--- config.mk ---
export PLATFORM = asap7
export DESIGN_NAME = reorder_ctrl
export DESIGN_NICKNAME = d
export VERILOG_FILES = /design/src/rtl/fft_pkg.sv /design/src/rtl/reorder_ctrl.sv
export SDC_FILE = /design/constraint.sdc
export NUM_CORES = 1
export LEC_CHECK = 0
export ABC_AREA = 1
export BUFFER_PORTS_ARGS = -buffer_cell BUFx2_ASAP7_75t_R
export CAP_MARGIN = 0
export CORE_MARGIN = 1.2
export CORE_UTILIZATION = 50
export CORNER = TC
export CTS_CLUSTER_SIZE = 8
export DETAILED_ROUTE_END_ITERATION = 16
export PLACE_DENSITY_LB_ADDON = 0.3
export SLEW_MARGIN = 25
export SYNTH_ARGS = -nofsm -noshare
export SYNTH_HDL_FRONTEND = slang
export SYNTH_SLANG_ARGS = --single-unit
--- constraint.sdc ---
# times in ps, capacitances in fF
create_clock -name clk -period 950 [get_ports clk]
set_input_delay 285 -clock clk [delete_from_list [all_inputs] [get_ports clk]]
set_output_delay 285 -clock clk [all_outputs]
set_load 2 [all_outputs]
--- src/rtl/fft_pkg.sv ---
`default_nettype none
// ============================================================================
//  Module      : fft_pkg
//  Description : Shared constants, write-FSM state encoding and the
//                bit-reversal scatter mapping for the 512-point reorder
//                buffer.
//                  LANES   - samples per beat
//                  NPOINT  - points per frame
//                  NBEAT   - beats per frame (NPOINT / LANES)
//                  BEAT_W  - log2(NBEAT)
//                  bitrev9 - 9-bit index reversal
//                  scatter_addr - memory address of input lane l, beat b
//  Revision    : 1.0  initial release
// ============================================================================
package fft_pkg;

    localparam int LANES  = 16;
    localparam int NPOINT = 512;
    localparam int NBEAT  = NPOINT / LANES;
    localparam int BEAT_W = $clog2(NBEAT);

    // Write-side frame sequencer states
    localparam int WR_STATE_W = 1;
    typedef logic [WR_STATE_W-1:0] wr_state_t;
    localparam wr_state_t W_HUNT = 1'b0;   // waiting for a start-of-frame beat
    localparam wr_state_t W_FILL = 1'b1;   // filling the current bank

    function automatic logic [8:0] bitrev9(input logic [8:0] idx);
        logic [8:0] rev;
        for (int i = 0; i < 9; i++) begin
            rev[i] = idx[8-i];
        end
        return rev;
    endfunction

    // Input point 16*b + l lands at its bit-reversed (natural-order) address
    function automatic logic [8:0] scatter_addr(input logic [3:0]        lane,
                                                input logic [BEAT_W-1:0] beat);
        return bitrev9({beat, lane});
    endfunction

endpackage
`default_nettype wire

--- src/rtl/reorder_ctrl.sv ---
`default_nettype none
// ============================================================================
//  Module      : reorder_ctrl
//  Description : Frame sequencer and ping-pong bank scheduler for the
//                512-point bit-reversal reorder buffer. Writes 16-lane
//                beats of each frame into one of two banks, drains full
//                banks in natural order under valid/ready. Control only,
//                no sample data.
//  Ports       : clk, rst                  - clock, sync active-high reset
//                in_valid, in_sof, in_ready - upstream beat handshake
//                wr_en, wr_bank, wr_beat    - reorder-memory write control
//                rd_en, rd_bank, rd_beat    - reorder-memory read control
//                out_valid, out_ready,
//                out_sof, out_eof           - downstream stream
//                frame_done, frames_out     - completion pulse and count
//                sof_err, err_clr           - sticky misaligned-SOF flag
//  Revision    : 1.0  initial release
// ============================================================================
module reorder_ctrl
    import fft_pkg::*;
#(
    parameter int NBEAT  = 32,
    parameter int BEAT_W = 5,
    parameter int FCNT_W = 16
) (
    input  logic              clk,
    input  logic              rst,
    input  logic              in_valid,
    input  logic              in_sof,
    output logic              in_ready,
    output logic              wr_en,
    output logic              wr_bank,
    output logic [BEAT_W-1:0] wr_beat,
    output logic              rd_en,
    output logic              rd_bank,
    output logic [BEAT_W-1:0] rd_beat,
    output logic              out_valid,
    input  logic              out_ready,
    output logic              out_sof,
    output logic              out_eof,
    output logic              frame_done,
    output logic              sof_err,
    input  logic              err_clr,
    output logic [FCNT_W-1:0] frames_out
);

    localparam logic [BEAT_W-1:0] c_last_beat = BEAT_W'(NBEAT - 1);

    // ------------------------------------------------------------------
    // State
    // ------------------------------------------------------------------
    wr_state_t         r_wr_state;
    wr_state_t         w_wr_state_nxt;
    logic              r_wr_bank;
    logic [BEAT_W-1:0] r_wr_beat;
    logic [1:0]        r_bank_full;
    logic              r_sof_err;

    logic              r_rd_bank;
    logic [BEAT_W-1:0] r_rd_beat;
    logic              r_out_valid;
    logic              r_out_sof;
    logic              r_out_eof;
    logic [FCNT_W-1:0] r_frames_out;

    logic              w_in_ready;
    logic              w_accept;
    logic              w_wr_en;
    logic              w_abort;
    logic              w_fill_last;
    logic              w_rd_en;
    logic              w_rd_last;
    logic              w_frame_done;
    logic [1:0]        w_bank_set;
    logic [1:0]        w_bank_clr;

    // ------------------------------------------------------------------
    // Write FSM: state register
    // ------------------------------------------------------------------
    always_ff @(posedge clk) begin
        if (rst) begin
            r_wr_state <= W_HUNT;
        end else begin
            r_wr_state <= w_wr_state_nxt;
        end
    end

    // ------------------------------------------------------------------
    // Write FSM: next state
    // ------------------------------------------------------------------
    always_comb begin
        w_wr_state_nxt = r_wr_state;
        case (r_wr_state)
            W_HUNT: if (w_accept && in_sof) w_wr_state_nxt = W_FILL;
            W_FILL: if (w_fill_last)        w_wr_state_nxt = W_HUNT;
            default:                        w_wr_state_nxt = W_HUNT;
        endcase
    end

    // ------------------------------------------------------------------
    // Write FSM: outputs
    // ------------------------------------------------------------------
    always_comb begin
        w_in_ready  = !rst && !r_bank_full[r_wr_bank];
        w_accept    = in_valid && w_in_ready;
        w_wr_en     = 1'b0;
        w_abort     = 1'b0;
        w_fill_last = 1'b0;
        case (r_wr_state)
            // Beats before the first SOF are accepted and dropped
            W_HUNT: w_wr_en = w_accept && in_sof;
            W_FILL: begin
                w_wr_en     = w_accept;
                // A new SOF mid-frame restarts the frame in the same bank
                w_abort     = w_accept && in_sof && (r_wr_beat != '0);
                w_fill_last = w_accept && !w_abort && (r_wr_beat == c_last_beat);
            end
            default: ;
        endcase
    end

    // ------------------------------------------------------------------
    // Write datapath: beat index, bank pointer, error flag
    // ------------------------------------------------------------------
    always_ff @(posedge clk) begin
        if (rst) begin
            r_wr_bank <= 1'b0;
            r_wr_beat <= '0;
            r_sof_err <= 1'b0;
        end else begin
            if (w_wr_en) begin
                if (w_fill_last) begin
                    r_wr_beat <= '0;
                    r_wr_bank <= ~r_wr_bank;
                end else if (w_abort) begin
                    // The restarting beat is written as beat 0
                    r_wr_beat <= BEAT_W'(1);
                end else begin
                    r_wr_beat <= r_wr_beat + 1'b1;
                end
            end
            // A new error wins over a simultaneous clear
            if (w_abort) begin
                r_sof_err <= 1'b1;
            end else if (err_clr) begin
                r_sof_err <= 1'b0;
            end
        end
    end

    // ------------------------------------------------------------------
    // Bank occupancy: filled by the writer, released by the reader.
    // The writer never targets a full bank, so set/clear of the same bank
    // cannot coincide; both banks may change in one cycle.
    // ------------------------------------------------------------------
    assign w_bank_set = {2{w_fill_last}}          & {r_wr_bank, ~r_wr_bank};
    assign w_bank_clr = {2{w_rd_en && w_rd_last}} & {r_rd_bank, ~r_rd_bank};

    always_ff @(posedge clk) begin
        if (rst) begin
            r_bank_full <= 2'b00;
        end else begin
            r_bank_full <= (r_bank_full | w_bank_set) & ~w_bank_clr;
        end
    end

    // ------------------------------------------------------------------
    // Read side: issue a read whenever the output slot is free or being
    // emptied; output flags track the 1-cycle memory latency.
    // ------------------------------------------------------------------
    assign w_rd_en      = !rst && r_bank_full[r_rd_bank] && (!r_out_valid || out_ready);
    assign w_rd_last    = (r_rd_beat == c_last_beat);
    assign w_frame_done = !rst && r_out_valid && out_ready && r_out_eof;

    always_ff @(posedge clk) begin
        if (rst) begin
            r_rd_bank    <= 1'b0;
            r_rd_beat    <= '0;
            r_out_valid  <= 1'b0;
            r_out_sof    <= 1'b0;
            r_out_eof    <= 1'b0;
            r_frames_out <= '0;
        end else begin
            if (w_rd_en) begin
                r_out_valid <= 1'b1;
                r_out_sof   <= (r_rd_beat == '0);
                r_out_eof   <= w_rd_last;
                if (w_rd_last) begin
                    r_rd_beat <= '0;
                    r_rd_bank <= ~r_rd_bank;
                end else begin
                    r_rd_beat <= r_rd_beat + 1'b1;
                end
            end else if (out_ready) begin
                r_out_valid <= 1'b0;
                r_out_sof   <= 1'b0;
                r_out_eof   <= 1'b0;
            end
            if (w_frame_done) begin
                r_frames_out <= r_frames_out + 1'b1;
            end
        end
    end

    // ------------------------------------------------------------------
    // Outputs
    // ------------------------------------------------------------------
    assign in_ready   = w_in_ready;
    assign wr_en      = w_wr_en;
    assign wr_bank    = r_wr_bank;
    assign wr_beat    = w_abort ? '0 : r_wr_beat;
    assign rd_en      = w_rd_en;
    assign rd_bank    = r_rd_bank;
    assign rd_beat    = r_rd_beat;
    assign out_valid  = r_out_valid;
    assign out_sof    = r_out_sof;
    assign out_eof    = r_out_eof;
    assign frame_done = w_frame_done;
    assign sof_err    = r_sof_err;
    assign frames_out = r_frames_out;

endmodule
`default_nettype wire

### After elaboration in Yosys (flattened, before gate mapping)

Index checks and enable logic that the tools add are counted.

* logic and storage cells: 69
* output and inout port bits: 36
* register bits after elaboration: 35
* bits of input ports: 6

* add/sub/neg operators: 3
* reductions and logical operators: 23
* mux-type cells: 20
* equality and inequality tests: 2
* magnitude comparators: 2
* bitwise operators: 8

Operators by type and width (count)
* 5-bit two-way mux: 4
* 16-bit by 1-bit adder with 16-bit output (second input constant): 1
* 1-bit two-way mux: 14
* 1-bit logical AND: 12
* 5-bit by 1-bit adder with 5-bit output (second input constant): 2
* 5-bit equality test (second input constant): 2
* 2-bit AND: 3
* 5-bit logical NOT: 1
* 5-bit nonzero test: 1
* 1-bit logical NOT: 4
* 1-bit by 2-bit < comparator with 1-bit output (second input constant): 2
* 1-bit one-hot mux with 2 select lines: 2
* 2-bit AND reduction: 2
* 2-bit nonzero test: 2
* 1-bit NOT: 3
* 2-bit NOT: 1
* 2-bit OR: 1
* 1-bit logical OR: 1

### Logic depth before layout (Yosys ltp)

Gate-level depths: netlist (run 1).

* depth in word-level cells: 14
* gate-level depth with buffers: 9
* mapped depth without buffers: 9

### Least setup slack after synthesis (run 1)

Ideal clock, no wire load.

* kind: input -> output
* start: input port rst
* end: output port wr_beat[1]
* stages on the path: 8
* setup slack: 228.5 ps
* path buffers: 0
* data arrival time: 436.5 ps
* cell sequence: INVx3 -> OAI21x1 -> NOR2x2 -> NAND2x2 -> NOR3x1 -> NAND2x2 -> INVx2 -> NOR2x1

* cells in the longest elaborated chain, start to end: 7

RTL lines
* from (decl): RTL line reorder_ctrl.sv:27 `input logic rst,`
* 1-bit logical NOT: RTL line reorder_ctrl.sv:104 `w_in_ready = !rst && !r_bank_full[r_wr_bank];`
* 1-bit logical AND: RTL line reorder_ctrl.sv:104
* via in_ready: RTL line reorder_ctrl.sv:30 `output logic in_ready,`
* 1-bit logical AND: RTL line reorder_ctrl.sv:105 `w_accept = in_valid && w_in_ready;`
* 1-bit logical AND (2 in a row): RTL line reorder_ctrl.sv:115 `w_abort = w_accept && in_sof && (r_wr_beat != '0);`
* 1-bit two-way mux: RTL line reorder_ctrl.sv:109 `case (r_wr_state)`
* 5-bit two-way mux: RTL line reorder_ctrl.sv:211 `assign wr_beat = w_abort ? '0 : r_wr_beat;`
* to (decl): RTL line reorder_ctrl.sv:33 `output logic [BEAT_W-1:0] wr_beat,`

The timed path passes the listed nets, and every way through them passes these cells.

### Worst setup path after layout (run 1)

* start: input port rst
* end: output port wr_beat[0]

* cells in the longest elaborated chain, start to end: 7

RTL lines (RTL line)
* 1-bit logical NOT: reorder_ctrl.sv:104
* 1-bit logical AND: reorder_ctrl.sv:104
* 1-bit logical AND: reorder_ctrl.sv:105
* 1-bit logical AND (2 in a row): reorder_ctrl.sv:115
* 1-bit two-way mux: reorder_ctrl.sv:109
* 5-bit two-way mux: reorder_ctrl.sv:211

No other way between the ends.

==> results of run 1 <==
[worst min path at each step]
| stage | from | end | slack, ps |
|---|---|---|---|
| after floorplan | frames_out[6] | frames_out[6] | 51 |
| after global placement | frames_out[6] | frames_out[6] | 53 |
| after detailed placement | frames_out[6] | frames_out[6] | 54 |
| after CTS | frames_out[6] | frames_out[6] | 53 |
| after global routing | frames_out[6] | frames_out[6] | 55 |
| final | frames_out[6] | frames_out[6] | 52 |
[power by group through the flow]
stage	combinational, W	clock [W]	sequential (W)
3_3_place_gp	0.00000492	0	0.0000458
2_1_floorplan	0.00000378	0	0.0000458
6_report	0.00000498	0.0000259	0.0000439
5_1_grt	0.00000524	0.0000278	0.0000438
4_1_cts	0.00000502	0.0000262	0.0000439
3_5_place_dp	0.00000501	0	0.0000458
[area by class of cell]
| cell class | count | share of cell area (%) |
|---|---|---|
| sequential | 35 | 30.9 |
| inverter | 44 | 6.31 |
| tap | 54 | 4.77 |
| timing repair buffer | 42 | 9.32 |
| clock buffer | 8 | 2.16 |
| multi-input combinational | 144 | 46.5 |
[cells by family after synthesis]
family / Yosys count / share of synthesized area, %
AO/OA/AOI/OAI: 53 / 20.5
AND/OR/NAND/NOR: 91 / 34.6
flip-flops: 35 / 36.6
buffers and inverters: 47 / 8.26
[metrics by stage]
stage	area, um2	hold WS, ps	util, %
after detailed placement	32.3	53.6	59.9
after CTS	33.0	52.7	61.2
after floorplan	27.9	51.4	-
after global placement	32.3	53.1	59.9
after global routing	33.0	55.3	61.2
final	33.0	52.4	61.2
[placed cells by master, fill, tap and decap left out, drive strengths merged]
cell	n
AOI211	2
OAI21	9
OR3	3
NAND3	6
DFFHQN	35
OR5	1
AND5	1
AO21	15
AND3	12
AND2	9
OA211	2
INV	44
NAND2	22
AOI21	15
NOR3	6
AND4	2
OA21	10
BUF	50
NOR2	29
[registers in the layout, indices dropped and copies added, names as in the netlist, 2 cells and up]
| name | flops |
|---|---|
| frames_out | 16 |
| r_wr_beat | 5 |
| rd_beat | 5 |
| r_bank_full | 2 |
[metal layers]
| layer | vias up | share of wire, % |
|---|---|---|
| M3 | 97 | 48 |
| M6 | 0 | 0 |
| M7 | - | 0 |
| M2 | 1018 | 39 |
| M5 | 0 | 5.1 |
| M1 | 815 | - |
| M4 | 31 | 7.0 |
==> flow_summary.toml, run 1 <==
[status]
status = "completed"

[timing]
timing.final.ws_setup_ps = 144
hold_viol = 0
relSlewSlack_pct = 73.2
fmax_ghz = 1.24
setup_viol = 0
drv_slew = 0
post-route-period-util_pct = 84.8
tns_ps = 0
tightest_slew_ps = 85.7
period_needed_ps = 806
rsz0062_at_grt = "false"
finalClockSkew_ps = 4.49

[worst_hold_path]
worstHoldPathCells = 1
hp-class = "register to register"

[logic_synthesis]
async_flop_share_pct = 0
yosysSeqAreaShare_pct = 36.6
syn_area_per_cell_um2 = 0.123
ys.flop_type = "DFFHQNx1"
synthTopCellsByArea = "DFFHQNx1, NOR2x1, AOI21x1, INVx1, NAND2x1"
ys_ff_latch = 35
synth_cell_types = 26
synth_area_um2 = 27.9
synth_top_cell_area_share_pct = 36.6
yosysMostFrequentCell = "INVx1"
synth_top_cell_by_area = "DFFHQNx1"
synth_top_cells_by_count = "INVx1, DFFHQNx1, NOR2x1, NAND2x1"
synthCells = 226
synth_nets = 232
ys_warn_count = 1

[clock_tree]
clockRootBuffer = "BUFx2"
cts_tree = "done"
cts_inserted_buffers = 5
hold_buffers = 0
clk_pin_slew_ps = 30
post_cts_resized = 0
clock-sinks = 35
cts_setup_buffers = 0
clkLatencyLatePin_ps = 52
htree_levels = 2
clock_path_buffers = 2

[die]
fp.dieH_um = 9.87
die_w_um = 9.87
core_area_um2 = 53.9
die_area_um2 = 97.3
ioPinCount = 42
start_util_pct = 51.7
row_count = 27

[route]
drtAntennaViolNets = 0
finalWirelength_um = 471
vias = 1961
drt_iter0_markers = 8
drt_pass1_iterations = 2
route.m4.wl_um = 33
routed_via_density = 6.00
drt-wirelength-per-cell_um = 1.44
drc = 0
wl_m2_um = 184
route.m3.wl_um = 228

[pwr]
p_leak_nw = 29.8
p_int_w = 0.0000570
swShare_pct = 23.7
powerDensity_mw_per_mm2 = 2260
vdd_drop_max_mv = 0.656
power.share.clock_pct = 34.7
pwr-share-comb_pct = 6.7
seqPwrFrac_pct = 58.6
p_total_w = 0.0000748
p_switching_w = 0.0000177

[setup_path]
cp_top_family = "simple AND/OR/NAND/NOR gates"
critPathMaxStageDelay_ps = 47
worstSetupEndpointType = "output port"
rr_startpoint = "frames_out[4]"
setup.worst_path.class = "input pin to output port"
path_depth = 10
endpoint = "wr_beat[0]"
path_max_fanout = 16
cp.buffers_inverters = 4
reg2regPathDepth = 8
arrival_ps = 521
timing.rr.end = "frames_out[11]"
ff2ff_setup_slack_ps = 672
worstPathCellList = "BUFx2 -> INVx3 -> OAI21x1 -> NOR2x2 -> NAND2x2 -> NOR3x1 -> NAND2x2 -> INVx2 -> NOR2x2 -> BUFx2"
worstSetupStartpoint = "rst"
required_ps = 665
cpMaxStageDelayCell = "BUFx2"
cp-start-kind = "input pin"

[global_route]
grt_pass1_wl_um = 778
top_usage_layer = "M2"
first_global_vias = 1896
grt_use_m3_pct = 12.2
m2_usage_pct = 12.5
grt_usage_pct = 6.12
overflow = 0
grt_use_m4_pct = 2.59
grt_start_max_net_pins = 22

[placed_design]
place_congestion = 0.528
placed_cells = 319
portBuffers = 41
dp_slack_ps = 142
dp_hpwl_um = 385

[cells_and_area]
finalNonFillerCells = 327
n_antenna_cell = 0
multiInputGateArea_um2 = 15.4
layout.nets = 278
fill_cells = 328
seq_area_um2 = 10.2
syn2layout_area_growth_pct = 18.5
layout-drive-gt1-share_pct = 33.0

[flow_run]
maxCapViolCount = 0
Note: power is estimated with default switching activity, not from simulation.
==> inputs of run 2 (changes only) <==
clock period = 830 ps   (was 950 ps; I/O delays follow)
==> run 2 against run 1 <==
  * Die area stayed put
  * Non-clock buffer count shrank 1
  * Clock skew grew 1.5 ps
  * Sequential share of layout area about the same
  * Sequential power is 14% higher
  * Via count down 0.76%
  * Worst hold slack better by 0.16 ps
  * Flip-flop and latch count is the same
  * Wire length is 1.7% lower
  * Setup slack worse by 100 ps
==> flow_summary.toml, run 2 (synthesis gave the netlist of run 1 again) <==
[clock_tree]
clock_path_buffers = 2
htree_levels = 2
post_cts_resized = 0
cts_tree = "done"
cts_setup_buffers = 0
clock-sinks = 35
clkLatencyLatePin_ps = 53
clockRootBuffer = "BUFx2"
clk_pin_slew_ps = 31
cts_inserted_buffers = 5
hold_buffers = 0

[timing]
post-route-period-util_pct = 95.0
finalClockSkew_ps = 5.98
drv_slew = 0
finalHoldWorstSlack_ps = 52.6
hold_viol = 0
fmax_ghz = 1.27
rsz0062_at_grt = "false"
relSlewSlack_pct = 73.0
tightest_slew_ps = 86.3
setup_viol = 0
period_needed_ps = 789
tns_ps = 0

[global_route]
grt_start_max_net_pins = 23
grt_pass1_wl_um = 812
first_global_vias = 1941
grt_usage_pct = 6.26
overflow = 0

[die]
die_w_um = 9.87
start_util_pct = 51.7
fp.dieH_um = 9.87
ioPinCount = 42
core_area_um2 = 53.9
die_area_um2 = 97.3
row_count = 27

[cells_and_area]
layout.nets = 277
largest_reg_flops = 16
layout-drive-gt1-share_pct = 32.7
most-common-layout-cells = "BUFx2, INVx1, DFFHQNx1"
fin_util_pct = 61.2
layout_commonest_cell = "BUFx2"
n_antenna_cell = 0
syn2layout_area_growth_pct = 18.3

[placed_design]
portBuffers = 41
dp_hpwl_um = 370
place_congestion = 0.535

[route]
drc = 0
routed_via_density = 5.97
drt_pass1_iterations = 2
wl_m2_um = 187
route.m4.wl_um = 36
route.m3.wl_um = 217
drtAntennaViolNets = 0
vias = 1946
finalWirelength_um = 463
drt-wirelength-per-cell_um = 1.42
drt_iter0_markers = 42

[setup_path]
cpMaxStageDelayCell = "INVx3"
cp-start-kind = "input pin"
worstSetupStartpoint = "rst"
required_ps = 581
worstPathCellList = "BUFx2 -> INVx3 -> OAI21x1 -> NOR2x2 -> NAND2x2 -> NOR3x1 -> NAND2x2 -> INVx2 -> NOR2x2 -> BUFx2"
worstSetupEndpointType = "output port"
arrival_ps = 540
setup.worst_path.class = "input pin to output port"
path_max_fanout = 22
rr_startpoint = "frames_out[4]"
critPathMaxStageDelay_ps = 57

[pwr]
vdd_drop_max_mv = 0.762
p_leak_nw = 29.8
powerDensity_mw_per_mm2 = 2620

[worst_hold_path]
hp-class = "register to register"
holdCritStartpoint = "frames_out[6]"

[flow_run]
maxCapViolCount = 0

[status]
status = "completed"
## run 2: cell count changes in the layout (fill, tap and decap cells not counted)
cell / previous run / this run
BUFx2: 48 / 46
BUFx4f: 0 / 1
INVx3: 2 / 3
BUFx3: 1 / 0
## run 2: final cells by class
class                      instances  area, um2
sequential                        35       10.2
inverter                          44       2.08
multi-input combinational        144       15.4
clock inverter                     1     0.0729
clock buffer                       7      0.685
fill                             289       21.0
timing repair buffer              41       2.99
tap                               54       1.57
## run 2: routing by layer
layer  GRT usage [%]  vias to the layer above  part of all wire (%)
M1                 -                      813                     -
M2              13.9                     1005                    40
M3              11.8                       99                    47
M4              2.38                       29                   7.8
M5              2.48                        0                   4.5
M6                 0                        0                     0
M7                 0                        -                     0
## run 2: through the flow
stage / cell area, um2 / total power [W] / instances / setup WS [ps]
2_1_floorplan: 27.9 / 0.0000567 / 226 / 180
3_3_place_gp: 32.2 / 0.0000580 / 318 / 47.9
3_5_place_dp: 32.2 / 0.0000580 / 318 / 43.3
4_1_cts: 33.0 / 0.0000869 / 326 / 42.3
5_1_grt: 33.0 / 0.0000886 / 326 / 22.9
6_report: 33.0 / 0.0000863 / 326 / 41.5
## run 2: worst max-delay path, delay by kind of cell
kind                   cells  cell delay [ps]
AO/OA/AOI/OAI              1               29
AND/OR/NAND/NOR            5              106
buffers and inverters      4              146
## run 2: power by group
part           internal (W)   total (W)  switching [W]
combinational    0.00000186  0.00000553     0.00000365
sequential        0.0000498   0.0000502    0.000000372
clock             0.0000138   0.0000306      0.0000168
total             0.0000655   0.0000863      0.0000208
## run 2: worst paths after layout
path                                  endpoint  slack, ps  cells past startpoint
worst max-delay path                wr_beat[0]         41                     10
worst min register to register   frames_out[6]         53                      1
worst max register to register  frames_out[11]        549                      8
worst min-delay path             frames_out[6]         53                      1
==> inputs of run 3 (changes only) <==
clock period = 900 ps   (was 830 ps; I/O delays follow)
==> run 3 against run 2 <==
  * Non-clock buffer count increased by 1
  * Combinational power decreased by 4.9%
  * Count of clock-buffer cells in the layout did not move
  * First-iteration DRC count is 38% lower
  * Global-route usage down 0.28 points
  * Flip-flop and latch count is the same
  * Sequential share of layout area hardly changed
  * Register-to-register slack gained 73 ps
  * Die area is the same
  * Largest power group unchanged
==> flow_summary.toml, run 3 (synthesis gave the netlist of run 1 again) <==
[status]
status = "completed"

[route]
wl_m2_um = 184
routed_via_density = 6.02
route.m4.wl_um = 32
drt-wirelength-per-cell_um = 1.43
vias = 1961
drt_iter0_markers = 26
route.m3.wl_um = 223
drtAntennaViolNets = 0
finalWirelength_um = 465
drc = 0
drt_pass1_iterations = 3

[global_route]
grt_pass1_wl_um = 767
first_global_vias = 1849
grt_usage_pct = 5.98
grt_start_max_net_pins = 22
overflow = 0

[setup_path]
setup.worst_path.class = "input pin to output port"
critPathMaxStageDelay_ps = 47
rr_startpoint = "frames_out[4]"
cp.buffers_inverters = 4
ff2ff_setup_slack_ps = 621
timing.rr.end = "frames_out[11]"
arrival_ps = 506
path_depth = 10
required_ps = 630
cp-start-kind = "input pin"
worstPathCellList = "BUFx2 -> INVx3 -> OAI21x1 -> NOR2x2 -> NAND2x2 -> NOR3x1 -> NAND2x2 -> INVx2 -> NOR2x2 -> BUFx2"
worstSetupEndpointType = "output port"
cpMaxStageDelayCell = "BUFx2"
worstSetupStartpoint = "rst"
reg2regPathDepth = 8
path_max_fanout = 16
cp_top_family = "simple AND/OR/NAND/NOR gates"
endpoint = "wr_beat[0]"

[pwr]
vdd_drop_max_mv = 0.651
p_leak_nw = 29.8
p_int_w = 0.0000601
p_switching_w = 0.0000186
swShare_pct = 23.6
powerDensity_mw_per_mm2 = 2390
seqPwrFrac_pct = 58.8
pwr-share-comb_pct = 6.7
power.share.clock_pct = 34.5

[die]
row_count = 27
die_area_um2 = 97.3
die_w_um = 9.87
core_area_um2 = 53.9
fp.dieH_um = 9.87
ioPinCount = 42
start_util_pct = 51.7

[cells_and_area]
layout.nets = 278
layout-drive-gt1-share_pct = 32.7
most-common-layout-cells = "BUFx2, INVx1, DFFHQNx1"
syn2layout_area_growth_pct = 18.4
n_antenna_cell = 0
finalNonFillerCells = 326
layout_commonest_cell = "BUFx2"
largest_reg_flops = 16

[clock_tree]
post_cts_resized = 0
clk_pin_slew_ps = 31
clock-sinks = 35
cts_tree = "done"
clock_path_buffers = 2
clkLatencyLatePin_ps = 52
clockRootBuffer = "BUFx2"
cts_setup_buffers = 0
htree_levels = 2
cts_inserted_buffers = 5
hold_buffers = 0

[timing]
rsz0062_at_grt = "false"
post-route-period-util_pct = 86.3
fmax_ghz = 1.29
setup_viol = 0
finalClockSkew_ps = 4.45
timing.final.ws_setup_ps = 124
tightest_slew_ps = 87.6
period_needed_ps = 776
drv_slew = 0
hold_viol = 0
relSlewSlack_pct = 72.6
tns_ps = 0

[worst_hold_path]
hp-class = "register to register"

[placed_design]
place_congestion = 0.528
dp_slack_ps = 123
dp_hpwl_um = 380
portBuffers = 41
placed_cells = 319

[flow_run]
maxCapViolCount = 0
==> run 3: changes by cell type in the layout (fill, tap and decap cells not counted), sizes merged <==
cell	before	now
BUF	48	49
INV	45	44
==> run 3: through the flow <==
stage | cell area [um2] | util [%] | total power [W] | hold slack [ps]
floorplan | 27.9 | - | 0.0000523 | 51.4
global placement | 32.3 | 59.9 | 0.0000535 | 53.1
detailed placement | 32.3 | 59.9 | 0.0000536 | 53.5
CTS | 33.0 | 61.2 | 0.0000791 | 52.6
global route | 33.0 | 61.2 | 0.0000808 | 55.2
finish | 33.0 | 61.2 | 0.0000787 | 52.2
==> run 3: area by class of cell <==
class	count	area [um2]
multi-input cells	144	15.4
well taps	54	1.57
fillers	330	20.9
inverters	44	2.08
flip-flops and latches	35	10.2
repair buffers	42	3.08
clock buffers	7	0.685
==> run 3: worst min-delay path by stage <==
| stage | startpoint | end | slack (ps) | cells after the start |
|---|---|---|---|---|
| floorplan | frames_out[6] | frames_out[6] | 51 | 1 |
| global placement | frames_out[6] | frames_out[6] | 53 | 1 |
| detailed placement | frames_out[6] | frames_out[6] | 53 | 1 |
| CTS | frames_out[6] | frames_out[6] | 53 | 1 |
| global route | frames_out[6] | frames_out[6] | 55 | 1 |
| finish | frames_out[6] | frames_out[6] | 52 | 1 |
==> run 3: metal layers <==
layer,part of all wire [%],vias to the layer above,track usage [%]
M7,0,-,0
M6,0,0,0
M5,5.2,0,2.52
M4,6.9,30,2.51
M3,48,87,11.8
M2,40,1030,12.4
M1,-,814,-
==> run 3: power groups by stage <==
stage	Clock (W)	Combinational, W	Sequential (W)
after CTS	0.0000275	0.00000529	0.0000463
after global placement	0	0.00000519	0.0000484
after floorplan	0	0.00000399	0.0000483
after global routing	0.0000290	0.00000551	0.0000463
after detailed placement	0	0.00000528	0.0000484
final	0.0000272	0.00000526	0.0000463
